<file path="src/rtl/riscv_result_monitor.sv">
// riscv_result_monitor
// End-of-test detector that snoops the data-memory write port of riscv_top.
// It counts RUN cycles and writes, keeps the last written address/data, and
// latches a sticky pass/fail/timeout verdict together with the IF/ID PC seen
// on the verdict edge. All outputs come straight from registers.
//
// state     | meaning
// ----------+-----------------------------------------------------------
// S_IDLE    | disarmed, counters held at 0, writes ignored
// S_RUN     | counting cycles, classifying each dmem write
// S_PASS    | pass address written with pass data (terminal)
// S_FAIL    | write to any address other than scratch/pass-ok (terminal)
// S_TIMEOUT | cycle budget exhausted with no verdict write (terminal)
module riscv_result_monitor #(
  parameter int P_DATA_WIDTH      = 32,
  parameter int P_DMEM_ADDR_WIDTH = 8,
  parameter int P_PASS_ADDR       = 100,
  parameter int P_PASS_DATA       = 25,
  parameter int P_SCRATCH_ADDR    = 96,
  parameter int P_TIMEOUT_CYCLES  = 5000,
  parameter int P_CNT_WIDTH       = 32
) (
  input  logic                         i_clk,
  input  logic                         i_rst_n,
  input  logic                         i_en,
  input  logic                         i_clear,
  input  logic                         i_dmem_we,
  input  logic [P_DMEM_ADDR_WIDTH-1:0] i_dmem_addr,
  input  logic [P_DATA_WIDTH-1:0]      i_dmem_wdata,
  input  logic [P_DATA_WIDTH-1:0]      i_if_pc,
  output logic                         o_done,
  output logic                         o_pass,
  output logic                         o_fail,
  output logic                         o_timeout,
  output logic [P_CNT_WIDTH-1:0]       o_cycle_count,
  output logic [15:0]                  o_write_count,
  output logic [P_DMEM_ADDR_WIDTH-1:0] o_last_addr,
  output logic [P_DATA_WIDTH-1:0]      o_last_data,
  output logic [P_DATA_WIDTH-1:0]      o_last_pc
);

  typedef enum logic [2:0] {
    S_IDLE,
    S_RUN,
    S_PASS,
    S_FAIL,
    S_TIMEOUT
  } state_t;

  // Parameters are compared at port width, so truncate them once here.
  localparam logic [P_DMEM_ADDR_WIDTH-1:0] PASS_ADDR    = P_DMEM_ADDR_WIDTH'(P_PASS_ADDR);
  localparam logic [P_DMEM_ADDR_WIDTH-1:0] SCRATCH_ADDR = P_DMEM_ADDR_WIDTH'(P_SCRATCH_ADDR);
  localparam logic [P_DATA_WIDTH-1:0]      PASS_DATA    = P_DATA_WIDTH'(P_PASS_DATA);
  localparam logic [P_CNT_WIDTH-1:0]       TIMEOUT_LAST = P_CNT_WIDTH'(P_TIMEOUT_CYCLES - 1);

  state_t                         state_q, state_d;
  logic [P_CNT_WIDTH-1:0]         cycle_q, cycle_d;
  logic [15:0]                    write_q, write_d;
  logic [P_DMEM_ADDR_WIDTH-1:0]   addr_q, addr_d;
  logic [P_DATA_WIDTH-1:0]        data_q, data_d;
  logic [P_DATA_WIDTH-1:0]        pc_q, pc_d;

  // State and capture registers; reset clears everything asynchronously.
  always_ff @(posedge i_clk or negedge i_rst_n) begin
    if (!i_rst_n) begin
      state_q <= S_IDLE;
      cycle_q <= '0;
      write_q <= '0;
      addr_q  <= '0;
      data_q  <= '0;
      pc_q    <= '0;
    end else begin
      state_q <= state_d;
      cycle_q <= cycle_d;
      write_q <= write_d;
      addr_q  <= addr_d;
      data_q  <= data_d;
      pc_q    <= pc_d;
    end
  end

  // Next-state: clear dominates; RUN counts, classifies writes, then checks timeout.
  always_comb begin
    state_d = state_q;
    cycle_d = cycle_q;
    write_d = write_q;
    addr_d  = addr_q;
    data_d  = data_q;
    pc_d    = pc_q;
    if (i_clear) begin
      state_d = S_IDLE;
      cycle_d = '0;
      write_d = '0;
      addr_d  = '0;
      data_d  = '0;
      pc_d    = '0;
    end else begin
      case (state_q)
        S_IDLE: begin
          if (i_en) state_d = S_RUN;
        end
        S_RUN: begin
          if (cycle_q != '1) cycle_d = cycle_q + P_CNT_WIDTH'(1);
          if (i_dmem_we) begin
            if (write_q != 16'hFFFF) write_d = write_q + 16'd1;
            addr_d = i_dmem_addr;
            data_d = i_dmem_wdata;
            if (i_dmem_addr == PASS_ADDR && i_dmem_wdata == PASS_DATA) begin
              state_d = S_PASS;
            end else if (i_dmem_addr != SCRATCH_ADDR) begin
              state_d = S_FAIL;
            end
          end
          // A write verdict on the same edge takes precedence over timeout.
          if (state_d == S_RUN && cycle_q == TIMEOUT_LAST) state_d = S_TIMEOUT;
          if (state_d != S_RUN) pc_d = i_if_pc;
        end
        default: ;
      endcase
    end
  end

  // Verdict flags are decoded from the state register only.
  always_comb begin
    o_pass    = (state_q == S_PASS);
    o_fail    = (state_q == S_FAIL);
    o_timeout = (state_q == S_TIMEOUT);
    o_done    = o_pass | o_fail | o_timeout;
  end

  assign o_cycle_count = cycle_q;
  assign o_write_count = write_q;
  assign o_last_addr   = addr_q;
  assign o_last_data   = data_q;
  assign o_last_pc     = pc_q;

endmodule

</file>
<file path="config.mk">
export PLATFORM = asap7
export DESIGN_NAME = riscv_result_monitor
export DESIGN_NICKNAME = d
export VERILOG_FILES = /design/src/rtl/riscv_result_monitor.sv
export SDC_FILE = /design/constraint.sdc
export NUM_CORES = 1
export LEC_CHECK = 0
export ABC_AREA = 1
export BUFFER_PORTS_ARGS = -buffer_cell BUFx2_ASAP7_75t_R
export CORE_MARGIN = 1
export CORE_UTILIZATION = 45
export CORNER = TC
export DETAILED_ROUTE_END_ITERATION = 6
export PLACE_DENSITY = 0.7
export SETUP_SLACK_MARGIN = 5.0
export SLEW_MARGIN = 25
export SYNTH_ARGS = -nofsm -noshare
export SYNTH_HDL_FRONTEND = slang
export SYNTH_SLANG_ARGS = --single-unit
</file>
<file path="constraint.sdc">
# times in ps, capacitances in fF
create_clock -name i_clk -period 420 [get_ports i_clk]
set_input_delay 0 -clock i_clk [delete_from_list [all_inputs] [get_ports i_clk]]
set_output_delay 0 -clock i_clk [all_outputs]
set_load 5 [all_outputs]
</file>
Word-level counts from Yosys, hierarchy flattened
Cells that the tools add are included.

word-level totals
  input port bits = 77
  output and inout bits = 124
  logic and storage cells = 64
  register bits = 123

cells by class
  reduce and logical (&&, ||, !) cells = 14
  $add $sub $neg = 2
  equality and inequality tests = 13
  multiplexer cells = 27
  bitwise logic cells = 2

operator list
  kind                                                   number
  2-to-1 mux 32 bit                                      9
  2-to-1 mux 16 bit                                      4
  adder 32 x 1 -> 32 bit, second input constant          1
  equality test 32 x 13 -> 1 bit, second input constant  1
  equality test 32 x 5 -> 1 bit, second input constant   1
  inequality test 32 bit, second input constant          1
  2-to-1 mux 3 bit                                       10
  2-to-1 mux 8 bit                                       3
  adder 16 x 1 -> 16 bit, second input constant          1
  inequality test 16 bit, second input constant          1
  nonzero test 2 bit                                     5
  equality test 8 x 7 -> 1 bit, second input constant    1
  inequality test 8 x 7 -> 1 bit, second input constant  1
  AND reduction 2 bit                                    4
  equality test 3 x 1 -> 1 bit, second input constant    2
  equality test 3 x 2 -> 1 bit, second input constant    2
  case mux 3 bit (2 select lines)                        1
  equality test 3 bit, second input constant             1
  zero test 3 bit                                        1
  inequality test 3 x 1 -> 1 bit, second input constant  1
  inequality test 3 bit, second input constant           1
  AND reduction 3 bit                                    1
  nonzero test 3 bit                                     1
  logical AND 1 bit                                      2
  bitwise OR 1 bit                                       2

Depth between registers and ports, before layout
  depth after elaboration = 15
  mapped depth = 12
  mapped depth without buffers = 10

Least setup slack after synthesis
OpenSTA, ideal clock, no wires.

  kind = reg2reg
  start = register write_q[0] (netlist: o_write_count[0])
  end = register write_q[10] (netlist: o_write_count[10])
  cell stages (with the launch flop) = 10
  data required time = 396.4 ps
  buffers on the path = 1
  arrival time = 314.3 ps
  setup slack = 82.1 ps
  clock period less this slack = 337.9 ps
  library setup time = 23.6 ps
  cell sequence = DFFASRHQNx1 -> NOR2x2 -> NAND3x2 -> NOR3x2 -> NAND3x2 -> NOR2x2 -> AOI21x1 -> BUFx6f -> NAND2x1 -> NAND2x2

on the way
  cells in the longest elaborated chain, start to end = 5
  elaborated cells between the ends (all ways) = 8
  those cells by class = add/sub (1); eq/ne (1); mux (4); reduce/logical (2)

RTL lines
  element                   RTL line  RTL
  start: declaration        58        logic [15:0] write_q, write_d;
  start signal: assignment  75        write_q <= write_d;
  adder 16 x 1 -> 16 bit    105       if (write_q != 16'hFFFF) write_d = write_q + 16'd1;
  2-to-1 mux 16 bit         105
  2-to-1 mux 16 bit         104       if (i_dmem_we) begin
  2-to-1 mux 16 bit         98        case (state_q)
  2-to-1 mux 16 bit         90        if (i_clear) begin

Several ways; a longest one is shown, not always the timed one. The select of a mux whose other input is x is not followed.
A chain may end at the register's enable or synchronous reset.

Worst setup path after layout
  start = register cycle_q[14] (netlist: o_cycle_count[14])
  end = register pc_q[25] (netlist: o_last_pc[25])

on the way
  cells in the longest elaborated chain, start to end = 8

RTL lines
  element                               RTL line  RTL
  start: declaration                    57        logic [P_CNT_WIDTH-1:0] cycle_q, cycle_d;
  start signal: assignment              74        cycle_q <= cycle_d;
  equality test 32 x 13 -> 1 bit        115       if (state_d == S_RUN && cycle_q == TIMEOUT_LAST) state_d = S_TIMEOUT;
  logical AND 1 bit                     115
  2-to-1 mux 3 bit                      115
  2-to-1 mux 3 bit                      98
  2-to-1 mux 3 bit                      90
  inequality test 3 x 1 -> 1 bit        116       if (state_d != S_RUN) pc_d = i_if_pc;
  nonzero test 2 bit (no source line)   n/a
  AND reduction 2 bit (no source line)  n/a
  end signal: assignment                78        pc_q <= pc_d;
  end: declaration                      61        logic [P_DATA_WIDTH-1:0] pc_q, pc_d;

No other way between the ends. The select of a mux whose other input is x is not followed.

==> out/metrics.yaml <==
ys_ff_latch: 123
avgViaCountPerCell: 6.04
worstPathRequired_ps: 484
cp_common_cell: "NAND2x1"
cts_setup_buffers: 0
critPathTopFamily: "buffers and inverters"
status: "finished, violations left"
dieArea_um2: 300
hold_viol_final: 1
rsz0062_at_grt: "false"
end_kind: "register"
clk_path_buf_depth: 2
final_common_cell: "BUFx2"
crit_arrival_ps: 436
place_area_um2: 127
period_minus_slack_ps: 372
synthAdderAreaFrac_pct: 0
ant_nets: 0
synth_comb_area_leader: "simple AND/OR/NAND/NOR gates"
rows: 56
async_flop_share_pct: 100
final.setup_skew_ps: 5.90
hold_ws_ps: -1.32
m4_wirelength_um: 291
violations: "negative hold slack"
clkPwrFrac_pct: 45.4
ys_seq_area_share_pct: 44.2
maxCapViolCount: 0
syn_to_final_growth_pct: 45.9
slew_headroom_pct: 49.8
fin_area_um2: 154
drcViolationCount: 0
yosysUniqueCellTypes: 30
swShare_pct: 36.1
powerDensity_mw_per_mm2: 5090
synth_cells: 779
max_slew.worst_pin.slew_ps: 161
worstSetupPathType: "register to register"
intPower_uw: 500
diodes: 0
cts.clk_slew.worst_paths_ps: 16
r2r_start: "o_cycle_count[14]$_DFFE_PN0P_"
regToRegSetupSlack_ps: 48
vias: 9140
nNetsFinal: 1464
pin_count: 201
fp.dieW_um: 17.3
grt_use_total_pct: 10.7
hpwl_um: 1730
routed_wl_um: 2740
first_iter_violations: 136
cts_sinks: 123
ctsRootBufferMaster: "BUFx4"
wl_per_cell_um: 1.81
path_buf_inv: 3
peakVddDrop_mv: 2.55
seqPwrFrac_pct: 29.5
synth-compound-area-share_pct: 15.0
critical_path.startpoint: "o_cycle_count[14]$_DFFE_PN0P_"
synth_ff_type: "DFFASRHQNx1"
crit_chain: "AND4x1 > NAND2x1 > NOR2x1 > NAND2x1 > OAI21x1 > BUFx3 > NAND3x1 > BUFx2 > NAND2x1 > BUFx2"
insertion_delay_ps: 84
m2_length_um: 929
synthSimpleGateAreaFrac_pct: 30.9
total_leakage_power_nw: 123
max_stage_delay_ps: 80
drtPass1Iterations: 4
finalCritPeriodShare_pct: 88.7
layout_common_cells: "BUFx2, INVx1, DFFASRHQNx1, TIEHIx1, NAND2x1"
core-area_um2: 230
grt_pass1_wl_um: 4170
switchingPower_uw: 283
gp_congestion: 0.545
fmax_mhz: 2690
htree_levels: 4
hold_class: "input pin to register"
drive_gt1_share_pct: 41.9
dr_wl_m3_um: 1410
grt_max_degree: 124
crit_slowest_cell: "DFFASRHQNx1"
die_h_um: 17.3
yosys_warnings: 1
syn_area_um2: 105
cts-buffers-inserted: 17
grt_pass1_vias: 8539
holdCritStartpoint: "i_dmem_we"
timing.setup.tns_ps: 0
comb_power_share_pct: 25.1
crit_fanout: 32
finalSetupViolCount: 0
initial_utilization_pct: 45.8
portBuffers: 200
worst_setup_path_start_kind: "register"
grt_overflow: 0
timing.final.max_slew_violations: 0
postSynthAreaPerCell_um2: 0.135
yosys.area_share.xor_xnor_pct: 0.456
cts_tree: "built"
-- metrics by stage --
stage | setup WS [ps] | util, % | instances | hold WS (ps) | total power, mW
after floorplan | 82.1 | - | 901 | -21.2 | 0.337
after global placement | 77.0 | 55.2 | 1189 | 26.9 | 0.383
after detailed placement | 69.9 | 55.2 | 1189 | 27.4 | 0.384
after CTS | 53.9 | 65.1 | 1468 | -47.1 | 0.773
after global routing | 34.3 | 66.8 | 1512 | 0.444 | 0.807
final | 47.6 | 66.8 | 1512 | -1.32 | 0.782
-- synthesized netlist by cell type (2+ instances only) --
cell type	n	area [um^2]
OR3x1	2	0.175
AO22x1	18	2.36
XOR2x2	3	0.481
AND4x1	9	0.919
BUFx2	27	1.97
BUFx3	8	0.700
OAI21x1	60	7.00
NAND3x1	36	5.77
NAND2x2	11	1.60
NOR2x1	59	5.16
AOI21x1	15	1.75
AND2x2	11	0.962
NAND3x2	2	0.583
AO21x1	38	3.32
OR4x1	6	0.612
OA21x2	10	1.02
AO32x1	2	0.233
AND3x1	68	5.95
INVx2	3	0.175
AND5x1	3	0.350
NOR3x1	5	0.802
BUFx6f	3	0.437
DFFASRHQNx1	123	46.6
NAND2x1	97	8.49
INVx1	151	6.60
NOR2x2	5	0.729
-- worst min-delay path: stages --
cell     delay (ps)
BUFx2            15
BUFx2            22
NAND2x1          21
NAND2x1          16
NOR2x1           12
AOI21x1           8
-- final timing paths --
| kind | to | depth (start not counted) |
|---|---|---|
| worst max register to register | o_last_pc[25]$_DFFE_PN0P_ | 10 |
| min in group asynchronous | o_write_count[6]$_DFFE_PN0P_ | 7 |
| max in group asynchronous | o_last_addr[6]$_DFFE_PN0P_ | 8 |
| worst min register to register | o_cycle_count[23]$_DFFE_PN0P_ | 1 |
| worst min-delay path | o_write_count[14]$_DFFE_PN0P_ | 6 |
| worst max-delay path | o_last_pc[25]$_DFFE_PN0P_ | 10 |
-- final cells by class --
class	count	area, um^2
fill	1185	76.4
inverter	154	6.81
multi-input combinational	463	48.9
clock buffer	19	3.72
tap	112	3.27
timing repair buffer	505	38.0
tie	123	5.38
clock inverter	13	1.14
sequential	123	46.6
-- power groups by stage --
stage	logic, mW	registers, mW	clock network [mW]
global placement	0.148	0.235	0
global route	0.205	0.231	0.371
floorplan	0.103	0.235	0
detailed placement	0.148	0.236	0
CTS	0.185	0.231	0.357
finish	0.196	0.231	0.355
-- repair_timing --
action                     in CTS  in global routing
hold buffers                  247                 42
setup endpoints to repair       0                  0
hold endpoints to repair      208                163
resized for setup               0                  0
-- registers in the layout, indices dropped and copies added (netlist names) --
register,count
o_write_count,16
o_last_data,32
state_q,3
o_last_pc,32
o_last_addr,8
o_cycle_count,32
-- cells by family (layout without fill, tap and decap cells) --
logic type,count (synthesis),count (layout)
simple gates,316,316
buf+inv,192,691
compound gates,144,144
flops,123,123
xor+xnor,3,3
other cells,1,123
-- metal layers --
| layer | global-route usage, % | part of all wire (%) |
|---|---|---|
| M4 | 2.53 | 11 |
| M2 | 24.4 | 34 |
| M5 | 3.22 | 3.7 |
| M3 | 21.9 | 52 |
| M7 | 0 | 0 |
| M6 | 0 | 0 |
No activity file was read; power rests on OpenSTA's default activity.
